### config.mk
export PLATFORM = asap7
export DESIGN_NAME = pakin_rx
export DESIGN_NICKNAME = d
export VERILOG_FILES = /design/src/rtl/pakin_rx.sv
export SDC_FILE = /design/constraint.sdc
export NUM_CORES = 1
export LEC_CHECK = 0
export ABC_AREA = 1
export BUFFER_PORTS_ARGS = -buffer_cell BUFx2_ASAP7_75t_R
export CAP_MARGIN = 20
export CELL_PAD_IN_SITES_DETAIL_PLACEMENT = 0
export CELL_PAD_IN_SITES_GLOBAL_PLACEMENT = 1
export CORE_MARGIN = 2
export CORE_UTILIZATION = 50
export CORNER = TC
export CTS_CLUSTER_DIAMETER = 50
export CTS_CLUSTER_SIZE = 25
export DETAILED_ROUTE_END_ITERATION = 16
export PLACE_DENSITY_LB_ADDON = 0.25
export SYNTH_ARGS = -nofsm -noshare
export SYNTH_HDL_FRONTEND = slang
export SYNTH_SLANG_ARGS = --single-unit
### constraint.sdc
# times in ps, capacitances in fF
create_clock -name i_clk -period 610 [get_ports i_clk]
set_input_delay 61 -clock i_clk [delete_from_list [all_inputs] [get_ports i_clk]]
set_output_delay 61 -clock i_clk [all_outputs]
set_load 5 [all_outputs]
### src/rtl/pakin_rx.sv
// pakio link receiver: reassembles FSZ-bit flits into a PSZ-bit packet, checks
// address range and redundancy, and forwards good packets on a 4-phase channel.

`ifndef NS_ADDRESS_SIZE
`define NS_ADDRESS_SIZE 6
`endif
`ifndef NS_DATA_SIZE
`define NS_DATA_SIZE 4
`endif
`ifndef NS_REDUN_SIZE
`define NS_REDUN_SIZE 4
`endif
`ifndef NS_PACKET_SIZE
`define NS_PACKET_SIZE 14
`endif

// state     | meaning
// RESYNC    | wait for both handshakes idle after reset
// RX_IDLE   | waiting for the next flit request
// RX_ACK    | flit acknowledged, waiting for request release
// CHECK     | one cycle: validate packet, deliver or drop
// TX_WAIT   | packet offered, waiting for consumer ack
// TX_DONE   | waiting for consumer ack release
module pakin_rx #(
  parameter int ASZ      = `NS_ADDRESS_SIZE,
  parameter int DSZ      = `NS_DATA_SIZE,
  parameter int RSZ      = `NS_REDUN_SIZE,
  parameter int PSZ      = `NS_PACKET_SIZE,
  parameter int FSZ      = 2,
  parameter int MIN_ADDR = 1,
  parameter int MAX_ADDR = 14,
  parameter int CSZ      = 8
) (
  input  logic           i_clk,
  input  logic           reset,
  output logic           ready,
  input  logic           i0_req,
  input  logic [FSZ-1:0] i0_data,
  output logic           i0_ack,
  output logic           snd0_req,
  output logic [PSZ-1:0] snd0_data,
  input  logic           snd0_ack,
  output logic [CSZ-1:0] pak_cnt,
  output logic [CSZ-1:0] err_cnt
);

  localparam int NUM_FLITS = PSZ / FSZ;
  localparam int FCW       = $clog2(NUM_FLITS + 1);
  localparam logic [ASZ-1:0] MIN_A    = ASZ'(MIN_ADDR);
  localparam logic [ASZ-1:0] MAX_A    = ASZ'(MAX_ADDR);
  localparam logic [FCW-1:0] LAST_CNT = FCW'(NUM_FLITS);

  if ((PSZ != ASZ + DSZ + RSZ) || ((PSZ % FSZ) != 0)) begin : g_bad_params
    $error("pakin_rx: inconsistent packet/flit sizes");
  end

  typedef enum logic [2:0] {
    S_RESYNC  = 3'd0,
    S_RX_IDLE = 3'd1,
    S_RX_ACK  = 3'd2,
    S_CHECK   = 3'd3,
    S_TX_WAIT = 3'd4,
    S_TX_DONE = 3'd5
  } state_t;

  state_t r_state;
  state_t w_next;

  logic r_req_m, r_req_s;
  logic r_ack_m, r_ack_s;

  logic           r_ready;
  logic           r_i0_ack;
  logic           r_snd_req;
  logic [PSZ-1:0] r_snd_data;
  logic [PSZ-1:0] r_shift;
  logic [FCW-1:0] r_flit_cnt;
  logic [CSZ-1:0] r_pak_cnt;
  logic [CSZ-1:0] r_err_cnt;

  logic           w_take_flit;
  logic           w_flit_rel;
  logic           w_deliver;
  logic           w_drop;
  logic           w_tx_ack;
  logic           w_last_flit;
  logic           w_good;
  logic [ASZ-1:0] w_addr;
  logic [DSZ-1:0] w_data;
  logic [RSZ-1:0] w_red;
  logic [RSZ-1:0] w_red_calc;

  // Synchronisers reset high so RESYNC cannot exit before real input levels arrive.
  always_ff @(posedge i_clk or posedge reset) begin
    if (reset) begin
      r_req_m <= 1'b1;
      r_req_s <= 1'b1;
      r_ack_m <= 1'b1;
      r_ack_s <= 1'b1;
    end else begin
      r_req_m <= i0_req;
      r_req_s <= r_req_m;
      r_ack_m <= snd0_ack;
      r_ack_s <= r_ack_m;
    end
  end

  assign w_addr      = r_shift[PSZ-1 -: ASZ];
  assign w_data      = r_shift[RSZ +: DSZ];
  assign w_red       = r_shift[RSZ-1:0];
  assign w_red_calc  = RSZ'(w_addr) + RSZ'(w_data);
  assign w_good      = (w_addr >= MIN_A) && (w_addr <= MAX_A) && (w_red == w_red_calc);
  assign w_last_flit = (r_flit_cnt == LAST_CNT);

  always_ff @(posedge i_clk or posedge reset) begin
    if (reset) begin
      r_state <= S_RESYNC;
    end else begin
      r_state <= w_next;
    end
  end

  always_comb begin
    w_next = r_state;
    case (r_state)
      S_RESYNC:  if (!r_req_s && !r_ack_s) w_next = S_RX_IDLE;
      S_RX_IDLE: if (r_req_s) w_next = S_RX_ACK;
      S_RX_ACK:  if (!r_req_s) w_next = w_last_flit ? S_CHECK : S_RX_IDLE;
      S_CHECK:   w_next = w_good ? S_TX_WAIT : S_RX_IDLE;
      S_TX_WAIT: if (r_ack_s) w_next = S_TX_DONE;
      S_TX_DONE: if (!r_ack_s) w_next = S_RX_IDLE;
      default:   w_next = S_RESYNC;
    endcase
  end

  always_comb begin
    w_take_flit = 1'b0;
    w_flit_rel  = 1'b0;
    w_deliver   = 1'b0;
    w_drop      = 1'b0;
    w_tx_ack    = 1'b0;
    case (r_state)
      S_RX_IDLE: w_take_flit = r_req_s;
      S_RX_ACK:  w_flit_rel  = !r_req_s;
      S_CHECK: begin
        w_deliver = w_good;
        w_drop    = !w_good;
      end
      S_TX_WAIT: w_tx_ack = r_ack_s;
      default: ;
    endcase
  end

  always_ff @(posedge i_clk or posedge reset) begin
    if (reset) begin
      r_ready    <= 1'b0;
      r_i0_ack   <= 1'b0;
      r_snd_req  <= 1'b0;
      r_snd_data <= '0;
      r_shift    <= '0;
      r_flit_cnt <= '0;
      r_pak_cnt  <= '0;
      r_err_cnt  <= '0;
    end else begin
      r_ready <= 1'b1;
      if (w_take_flit) begin
        r_shift    <= {r_shift[PSZ-FSZ-1:0], i0_data};
        r_flit_cnt <= r_flit_cnt + FCW'(1);
        r_i0_ack   <= 1'b1;
      end
      if (w_flit_rel) begin
        r_i0_ack <= 1'b0;
        if (w_last_flit) r_flit_cnt <= '0;
      end
      if (w_deliver) begin
        r_snd_data <= r_shift;
        r_snd_req  <= 1'b1;
      end
      if (w_drop && (r_err_cnt != '1)) begin
        r_err_cnt <= r_err_cnt + CSZ'(1);
      end
      if (w_tx_ack) begin
        r_snd_req <= 1'b0;
        r_pak_cnt <= r_pak_cnt + CSZ'(1);
      end
    end
  end

  assign ready     = r_ready;
  assign i0_ack    = r_i0_ack;
  assign snd0_req  = r_snd_req;
  assign snd0_data = r_snd_data;
  assign pak_cnt   = r_pak_cnt;
  assign err_cnt   = r_err_cnt;

endmodule

==> results.md, run 1 <==
* Starting density of the core at 0.516
* CP Max Fanout at 16
* HP Class: primary input to register
* Die extent in y at about 14 um
* Drt total wl at 735 um
* Final setup violation count at 0
* Worst reg2reg startpoint: r_shift[8]
* Lkg Pwr at between 30 and 40 nW
* DRC Markers at 0
* Fin area at 54.4 um^2
* Final #Nets at about 430
* RSZ-0062 raised after global routing: false
* M3 WL post-DR at approximately 340 um
* M4 wire len at ~62 um
* Sequential Area at ~22 um^2
* Setup crit start: r_shift[8]
* Max cap viols at 0
* Setup CP Type: register to register
* Non-Filler Instances at 495
* Post-Syn Area at about 47 um^2
* Area leader, netlist: DFFASRHQNx1
* Critical Path End: snd0_data[12]
* Layout area overhead at 16.5%
* Num ports at 39
* CTS Buffer Depth at 2
* Gpl congestion at 0.553
* # diodes at 0
* Reg2reg setup slack at approximately 200 ps
* TritonCTS clock tree: done
* Largest net degree at the start of global routing at 30
* Die Area at between 150 and 200 um^2
* Routed length per placed instance at between 1 and 1.5 um
* Placed Cells at around 480
* P per Cell Area at slightly above 9000 nW/um^2
* Syn Inst Count at 322
* Iteration-0 DRC Markers at a little over 90
* Commonest cells in the netlist: INVx1, DFFASRHQNx1, OAI21x1, NAND2x1, NOR2x1
* First-pass GRT wire length at ~1300 um
* Setup TNS at 0 ps
* Core area at approximately 90 um^2
* Skew final at roughly 5.7 ps
* Hpwl dp at about 580 um
* Ranking of synthesized cells by area: DFFASRHQNx1, OAI21x1, INVx1, NAND2x1, XOR2x2
* GRT Total Usage at 0.0524
* Startpoint Class: register
* # port buffers at 38
* Final ANT Viol Nets at 0
* Outcome: finished clean
* Yosys top cell area share at 0.463
* Worst Path Arrival at approximately 450 ps
* CP Capture Type: register
* Fraction of layout cells with a size suffix above 1 at 0.249
* Register area share after synthesis at 0.463
* Clock insertion delay at the later pin of the skew report at around 61 ps
* Cell Rows at 35
* Fin crit share at 0.670
* Required @ worst endpoint at ~650 ps
* DP Worst Slack at approximately 200 ps
* Register bit count reported by yosys at 57
* Number of global-route vias before repair at 2644
* CTS sink cnt at 57
* M2 WL at 302 um
* Slowest CP cell: DFFASRHQNx1
* Clock-pin slew on the worst setup and hold paths at around 30 ps
* Post-CTS sizing at 0
* Max Freq at about 2400 MHz
* Max incr delay on CP at slightly below 90 ps
* Ys Warns at 1
* Final-report hold violation count at 0
* R2R depth at 7
* Die W at between 10 and 15 um
* Vias per inst at 5.71
* Async SR Flop Fraction at 1.00
* Worst vdd ir at roughly 2.5 mV
* Final Critical Period at slightly above 400 ps
* Slew Limit Fails at 0
* Slew headroom at 0.494
* H-tree depth at 3
* Fillers at 500
* PnR worst setup slack at slightly above 200 ps
* Syn Area/Cell at between 0.1 and 0.15 um^2
* Prevailing post-synth register cell: DFFASRHQNx1
* TritonCTS Buffers at 9
* Total number of vias at roughly 2800
* Root Driver: BUFx2
* Worst-margin pin slew at ~160 ps
* Grt ovf at 0
* Worst-path cell chain: NOR2x1 -> FAx1 -> XOR2x2 -> AOI21x1 -> NAND2x1 -> OR3x1 -> AND2x2
* RR Endpoint: snd0_data[12]
* Count leader, synth: INVx1
* First-pass iteration count of the detailed router at 3
* Number of distinct library cells after synthesis at 33
* Area post-placement at around 53 um^2
* Area of the multi-input gates at 20.5 um^2
## layout by cell type (no fill, tap or decap), types with 4 or more instances in the layout
cell type	count
INVx1	58
TIEHIx1	58
DFFASRHQNx1	57
BUFx2	49
OAI21x1	31
NAND2x1	29
NOR2x1	21
AO21x1	20
XOR2x2	15
AND3x1	15
AOI21x1	13
INVx2	9
AND2x2	7
NOR2x2	5
NOR3x1	4
NAND2x2	4
OR3x1	4
OA21x2	4
## layout make-up
| cell class | instances | share of cell area |
|---|---|---|
| inverters | 68 | 0.0577 |
| repair buffers | 41 | 0.0553 |
| multi-input cells | 186 | 0.377 |
| clock buffers | 12 | 0.0233 |
| tie cells | 58 | 0.0467 |
| flip-flops and latches | 57 | 0.398 |
| well taps | 70 | 0.0376 |
| clock inverters | 3 | 0.00456 |
## metal layers
metal | global-route usage | share of wire | vias up
M4 | 0.0205 | 0.084 | 36
M3 | 0.0932 | 0.46 | 115
M6 | 0 | 0 | 0
M2 | 0.124 | 0.41 | 1550
M7 | 0 | 0 | -
M5 | 0.0214 | 0.039 | 0
M1 | - | - | 1124
## kinds of logic (layout without fill, tap and decap cells)
logic type      after synthesis  in the layout  synth area share
simple gates                 94             94             0.198
buf+inv                      78            124            0.0960
compound gates               71             71             0.167
flops                        57             57             0.463
xor+xnor                     20             20            0.0700
fa+ha+maj                     1              1           0.00438
other cells                   1             58          0.000938
## critical path: cells and delay by family, from the launching register on
| kind | cells | cell delay, ps |
|---|---|---|
| adder cells (fa/ha/maj) | 1 | 74 |
| flip-flops | 1 | 89 |
| AO/OA/AOI/OAI | 1 | 13 |
| AND/OR/NAND/NOR | 4 | 171 |
| XOR/XNOR | 1 | 42 |
## power breakdown
group          total, mW  switching [mW]  internal (mW)  leakage (nW)
registers          0.165          0.0357          0.129          8.88
logic              0.260           0.156          0.104          25.6
clock network     0.0788          0.0414         0.0374          1.82
total              0.504           0.233          0.271          36.3
## sequential cells by signal, indices dropped and copies added (netlist names), 3 cells and up
name and count:
r_flit_cnt 3, pak_cnt 8, snd0_data 14, r_shift 14
r_state 3, err_cnt 8
## how the worst min path moves through the flow
stage	slack, ps	startpoint	end	depth (start not counted)
2_1_floorplan	47	r_ack_m	r_ack_s	1
3_3_place_gp	47	r_ack_m	r_ack_s	1
3_5_place_dp	47	r_ack_m	r_ack_s	1
4_1_cts	10	i0_req	r_req_m	2
5_1_grt	5	i0_req	r_req_m	2
6_report	13	snd0_ack	r_ack_m	2
## metrics by stage
stage                     hold slack (ps)  utilization  power (mW)
after floorplan                      46.6            -       0.407
after global placement               47.1        0.583       0.429
after detailed placement             47.2        0.583       0.430
after CTS                            10.2        0.602       0.508
after global routing                 4.70        0.602       0.528
final                                12.9        0.602       0.504
## repair_timing
action | in CTS | in global routing
endpoints found under the hold margin | 2 | 0
hold buffers | 2 | 0
setup buffers | 0 | 0
(Power assumes the default switching activity.)
==> inputs of run 2 (changes only) <==
Settings changed: ABC_AREA 1 to 0, CORE_UTILIZATION 50 to 47.
Clock period 610 ps to 422 ps, I/O delays scaled along.
==> results.md, run 2 <==
* Outcome: finished clean
* Max Freq at 2620 MHz (+7.3%)
* WHS at 12.5 ps (-0.424 ps)
* Post-Syn Area at 39.6 um^2 (-15%)
* Commonest cells in the netlist: DFFASRHQNx1, INVx1, OA21x2, NAND2x1, XNOR2x2
* Worst Path Arrival at 425 ps (-27 ps)
* Gpl congestion at 0.525 (-5.1%)
* Die extent in y at 13.2 um (-3.5%)
* M4 wire len at 49 um (-21%)
* First-pass iteration count of the detailed router at 2 (-1)
* Comb pwr share at 0.359 (-0.157)
* Worst vdd ir at 3.15 mV (+27%)
* M2 WL at 267 um (-12%)
* Compound-cell area share of the yosys netlist at 0.131 (-0.0363)
* Fillers at 488 (-2.4%)
* Drt total wl at 632 um (-14%)
* HP Class: primary input to async pin
* Worst-path cell chain: NOR2x1 -> FAx1 -> XNOR2x2 -> AND5x1 -> AND4x1 -> BUFx3 -> OA21x2
* Largest family of logic cells by synthesized area: simple AND/OR/NAND/NOR gates
* RR Endpoint: snd0_data[0]
* Final-report hold violation count at 0 (unchanged)
* Yosys top cell area share at 0.545 (+0.0820)
* Cell Rows at 33 (-5.7%)
* Number of distinct library cells after synthesis at 27 (-18%)
* Count leader, synth: DFFASRHQNx1
* # port buffers at 38 (unchanged)
* CTS sink cnt at 57 (unchanged)
* Max cap viols at 0 (unchanged)
* # diodes at 0 (unchanged)
* DP Worst Slack at 46.2 ps (-158 ps)
* Required @ worst endpoint at 466 ps (-188 ps)
* Most frequent cells in the layout: TIEHIx1, DFFASRHQNx1, BUFx2
* Register area share after synthesis at 0.545 (+0.0820)
* Slew headroom at 0.625 (+0.131)
* Syn Inst Count at 253 (-21%)
* Switching power at 0.189 mW (-19%)
* Setup CP Type: register to register
* Most common cell after layout, fill and taps aside: TIEHIx1
* Final setup violation count at 0 (unchanged)
* Ranking of synthesized cells by area: DFFASRHQNx1, XNOR2x2, OA21x2, INVx1, NAND2x1
* Root Driver: BUFx2
* Skew final at 5.48 ps (-0.227 ps)
* Ys Warns at 1 (unchanged)
* Total number of vias at 2485 (-12%)
* Register bit count reported by yosys at 57 (unchanged)
* Setup TNS at 0 ps (unchanged)
* Switching fraction of total power at 0.350 (-0.112)
* Clock-pin slew on the worst setup and hold paths at 29 ps (about the same)
* DRC Markers at 0 (unchanged)
* Iteration-0 DRC Markers at 54 (-42%)
* Final ANT Viol Nets at 0 (unchanged)
* PnR worst setup slack at 40.8 ps (-160 ps)
* Die W at 13.2 um (-3.5%)
* Num ports at 39 (unchanged)
* Slowest CP cell: DFFASRHQNx1
* Lkg Pwr at 34.9 nW (-3.8%)
* Vias per inst at 5.78 (+1.3%)
* P per Cell Area at 11100 nW/um^2 (+19%)
* Hpwl dp at 466 um (-19%)
* Worst-margin pin slew at 120 ps (-41.9 ps)
* H-tree depth at 3 (unchanged)
* CP Capture Type: register
* Async SR Flop Fraction at 1.00 (unchanged)
* Starting density of the core at 0.487 (-0.0290)
* Startpoint Class: register
* Max incr delay on CP at 82 ps (-8 ps)
* Slew Limit Fails at 0 (unchanged)
* Final total power at 0.538 mW (+6.8%)
* CTS Buffer Depth at 2 (unchanged)
* Prevailing post-synth register cell: DFFASRHQNx1
* R2R depth at 7 (unchanged)
* Grt ovf at 0 (unchanged)
* Clock insertion delay at the later pin of the skew report at 61 ps (about the same)
* Layout area overhead at 22.6%
* Core area at 81.3 um^2 (-10%)
* Final Critical Period at 381 ps (-27.7 ps)
* Syn Area/Cell at 0.157 um^2 (+8.1%)
* CP Max Fanout at 27 (+11)
* Die Area at 174 um^2 (-6.8%)
* First-pass GRT wire length at 1070 um (-15%)
* Worst reg2reg startpoint: r_shift[4]
* Fraction of layout cells with a size suffix above 1 at 0.341 (+0.0912)
* RSZ-0062 raised after global routing: false
* Routed length per placed instance at 1.47 um (-1.0%)
* Area leader, netlist: DFFASRHQNx1
* Final #Nets at 367 (-14%)
* Simple-gate portion of the synthesized area at 0.158 (-0.0407)
* Clock power frac at 0.234 (+0.078)
* Xor/xnor cell area share of the yosys netlist at 0.0857 (+0.0157)
* M3 WL post-DR at 296 um (-13%)
* TritonCTS Buffers at 9 (unchanged)
* Power share of the sequential group at 0.407 (+0.080)
* GRT Total Usage at 0.0460 (-0.00646)
* Number of global-route vias before repair at 2246 (-15%)
* Largest net degree at the start of global routing at 38 (+27%)
* Internal power at 0.350 mW (+29%)
* Final Util at 0.598 (-0.00414)
* Fin crit share at 0.903 (+0.233)
* Adder-cell share of the synthesized area at 0.00846 (+0.00409)
* TritonCTS clock tree: done
* Reg2reg setup slack at 41 ps (-160 ps)
==> run 2: cell types whose count changed after synthesis, sizes merged, moves of 15 or more <==
cell | previous run | this run
INV | 68 | 45
XNOR2 | 2 | 20
AO21 | 20 | 5
XOR2 | 18 | 1
OA21 | 4 | 24
NOR2 | 26 | 8
OAI21 | 31 | 5
==> run 2: cell families (layout without fill, tap and decap cells) <==
kind of cell,count (synthesis),count (layout)
buffers and inverters,55,109
AO/OA/AOI/OAI,48,48
XOR/XNOR,21,21
flip-flops,57,57
other,1,58
adder cells (fa/ha/maj),2,2
AND/OR/NAND/NOR,69,69
==> run 2: per-layer routing <==
layer	track usage	vias to the layer above	part of all wire
M5	0.0181	0	0.028
M6	0	0	0
M2	0.108	1395	0.42
M1	-	953	-
M4	0.0157	30	0.078
M3	0.0846	107	0.47
M7	0	-	0
==> run 2: layout make-up <==
class / count / area (um^2) / area share
tie: 58 / 2.54 / 0.0522
timing repair buffer: 49 / 3.63 / 0.0747
tap: 66 / 1.92 / 0.0396
inverter: 45 / 2.01 / 0.0414
clock buffer: 15 / 1.72 / 0.0354
multi-input combinational: 140 / 15.2 / 0.312
sequential: 57 / 21.6 / 0.445
==> run 2: critical path, delay by kind of cell, from the launching register on <==
family / cells / cell delay (ps)
simple gates: 3 / 101
flops: 1 / 82
compound gates: 1 / 36
buf+inv: 1 / 47
fa+ha+maj: 1 / 58
xor+xnor: 1 / 34
==> run 2: timing repair <==
| action | in CTS | in global routing |
|---|---|---|
| endpoints found under the hold margin | 20 | 0 |
| setup buffers | 0 | 0 |
| hold buffers | 7 | 0 |
| resized for setup | 0 | 0 |
==> run 2: power by group through the flow <==
| stage | clock network (mW) | registers [mW] | logic (mW) |
|---|---|---|---|
| after CTS | 0.128 | 0.220 | 0.194 |
| after global routing | 0.133 | 0.223 | 0.202 |
| final | 0.126 | 0.219 | 0.193 |
| after floorplan | 0 | 0.215 | 0.174 |
| after global placement | 0 | 0.224 | 0.191 |
| after detailed placement | 0 | 0.224 | 0.193 |
==> run 2: metrics by stage <==
step	cells	instance area (um^2)
after global routing	430	48.6
after floorplan	310	42.1
after global placement	408	46.4
after detailed placement	408	46.4
after CTS	430	48.6
final	430	48.6
==> run 2: worst max-delay path by stage <==
stage                from            to  slack [ps]  depth (start not counted)
3_3_place_gp   r_shift[4]  snd0_data[3]          52                          7
2_1_floorplan  r_shift[4]  snd0_data[0]          54                          8
4_1_cts        r_shift[4]  snd0_data[5]          41                          7
3_5_place_dp   r_shift[4]  snd0_data[3]          46                          7
6_report       r_shift[4]  snd0_data[0]          41                          7
5_1_grt        r_shift[4]  snd0_data[1]          28                          7
==> inputs of run 3 (changes only) <==
Settings changed: CELL_PAD_IN_SITES_GLOBAL_PLACEMENT 1 to 2, CORE_UTILIZATION 47 to 40.
==> results.md, run 3 (synthesis results as in run 2) <==
* PnR worst setup slack at 42.3 ps (+1.49 ps)
* Final Critical Period at 380 ps (-1.49 ps)
* Routed length per placed instance at 1.52 um (+3.5%)
* P per Cell Area at 11100 nW/um^2 (+0.48%)
* Sequential Area at 21.6 um^2 (unchanged)
* Max cap viols at 0 (unchanged)
* Required @ worst endpoint at 464 ps (-2 ps)
* GRT Total Usage at 0.0434 (-0.00255)
* Setup CP Type: register to register
* Slowest CP cell: DFFASRHQNx1
* Most common cell after layout, fill and taps aside: TIEHIx1
* Die Area at 195 um^2 (+12%)
* Starting density of the core at 0.413 (-0.0748)
* Cell Rows at 36 (+9.1%)
* Hpwl dp at 475 um (+2.0%)
* DRC Markers at 0 (unchanged)
* Final setup violation count at 0 (unchanged)
* Fillers at 562 (+15%)
* Worst Path Arrival at 421 ps (-4 ps)
* Startpoint Class: register
* Setup TNS at 0 ps (unchanged)
* Worst vdd ir at 3.50 mV (+11%)
* RSZ-0062 raised after global routing: false
* Outcome: finished clean
* TritonCTS clock tree: done
* M3 WL post-DR at 313 um (+5.7%)
* M4 wire len at 49 um (unchanged)
* # diodes at 0 (unchanged)
* Layout area overhead at 22.8%
* Final #Nets at 365 (-0.54%)
* Largest net degree at the start of global routing at 50 (+32%)
* TritonCTS Buffers at 9 (unchanged)
* Num ports at 39 (unchanged)
* Number of global-route vias before repair at 2281 (+1.6%)
* Slew headroom at 0.300 (-0.325)
* Reg2reg setup slack at 42 ps (about the same)
* CTS sink cnt at 57 (unchanged)
* First-pass iteration count of the detailed router at 2 (unchanged)
* Die W at 14.0 um (+5.8%)
* Skew final at 6.80 ps (+1.32 ps)
* Post-CTS setup buffer count at 0 (unchanged)
* HP Class: primary input to register
* CP Max Fanout at 27 (unchanged)
* Final ANT Viol Nets at 0 (unchanged)
* Clock insertion delay at the later pin of the skew report at 62 ps (+2 ps)
* Max incr delay on CP at 81 ps (about the same)
* CP Capture Type: register
* Fin crit share at 0.900 (-0.00353)
* Max Freq at 2630 MHz (+0.39%)
* CTS Buffer Depth at 2 (unchanged)
* Iteration-0 DRC Markers at 24 (-56%)
* Core area at 96.1 um^2 (+18%)
* Slew Limit Fails at 0 (unchanged)
* Total number of vias at 2406 (-3.2%)
* Worst-path cell chain: NOR2x1 -> FAx1 -> XNOR2x2 -> AND5x1 -> AND4x1 -> BUFx3 -> OA21x2
* DP Worst Slack at 46.0 ps (-0.240 ps)
* Worst-margin pin slew at 224 ps (+104 ps)
* Die extent in y at 14.0 um (+5.8%)
* Final-report hold violation count at 0 (unchanged)
* H-tree depth at 3 (unchanged)
* # port buffers at 38 (unchanged)
* Clock-pin slew on the worst setup and hold paths at 27 ps (-2 ps)
* Drt total wl at 660 um (+4.4%)
* Grt ovf at 0 (unchanged)
* Root Driver: BUFx2
* Fraction of layout cells with a size suffix above 1 at 0.337 (-0.00364)
* M2 WL at 280 um (+4.9%)
* Area of the multi-input gates at 15.2 um^2 (unchanged)
* First-pass GRT wire length at 1100 um (+3.1%)
* Lkg Pwr at 34.7 nW (-0.40%)
* Most frequent cells in the layout: TIEHIx1, DFFASRHQNx1, BUFx2
* Vias per inst at 5.54 (-4.1%)
* Gpl congestion at 0.524 (-0.13%)
-- run 3: changes by cell type in the layout (fill, tap and decap cells not counted) --
cell / previous run / this run
BUFx8: 1 / 3
BUFx3: 4 / 3
BUFx2: 55 / 53
BUFx10: 4 / 3
-- run 3: layout make-up --
type | count | share of cell area
Timing Repair Buffer | 47 | 0.0713
Multi-Input combinational cell | 140 | 0.311
Tie cell | 58 | 0.0521
Inverter | 45 | 0.0413
Clock buffer | 15 | 0.0368
Sequential cell | 57 | 0.444
Tap cell | 72 | 0.0431
-- run 3: power breakdown --
part	leakage (nW)	switching, mW	internal (mW)
registers	9.25	0.0459	0.174
clock network	2.25	0.0553	0.0743
logic	23.2	0.0877	0.104
total	34.7	0.189	0.353
-- run 3: repair_timing --
| action | 4_1_cts | 5_1_grt |
|---|---|---|
| endpoints found under the setup margin | 0 | 0 |
| hold buffers | 5 | 1 |
| hold endpoints to repair | 3 | 1 |
| gates resized for setup | 0 | 0 |
-- run 3: final timing paths --
check	startpoint	to	depth (start not counted)
max in group asynchronous	reset	err_cnt[2]	3
worst max register to register	r_shift[4]	snd0_data[7]	7
worst min register to register	r_req_m	r_req_s	1
min in group asynchronous	reset	err_cnt[7]	2
worst min-delay path	snd0_ack	r_ack_m	3
worst max-delay path	r_shift[4]	snd0_data[7]	7
-- run 3: critical path: cells and delay by family (launching register included) --
family,cells,cell delay [ps]
compound gates,1,36
buf+inv,1,48
fa+ha+maj,1,57
xor+xnor,1,34
simple gates,3,102
flops,1,81
-- run 3: per-stage QoR --
stage | cell area [um^2] | util | std cells | total power [mW] | hold slack [ps]
floorplan | 42.1 | - | 310 | 0.389 | 31.8
global placement | 46.5 | 0.484 | 413 | 0.416 | 47.1
detailed placement | 46.5 | 0.484 | 413 | 0.418 | 47.0
CTS | 48.6 | 0.506 | 433 | 0.546 | 0.208
global route | 48.7 | 0.507 | 434 | 0.563 | 6.19
finish | 48.7 | 0.507 | 434 | 0.542 | 11.5
-- run 3: layer usage --
layer / up-vias / part of all wire / GRT usage
M7: - / 0 / 0
M4: 27 / 0.074 / 0.0212
M5: 0 / 0.024 / 0.0166
M3: 82 / 0.47 / 0.0817
M2: 1348 / 0.42 / 0.0940
M1: 949 / - / -
M6: 0 / 0 / 0
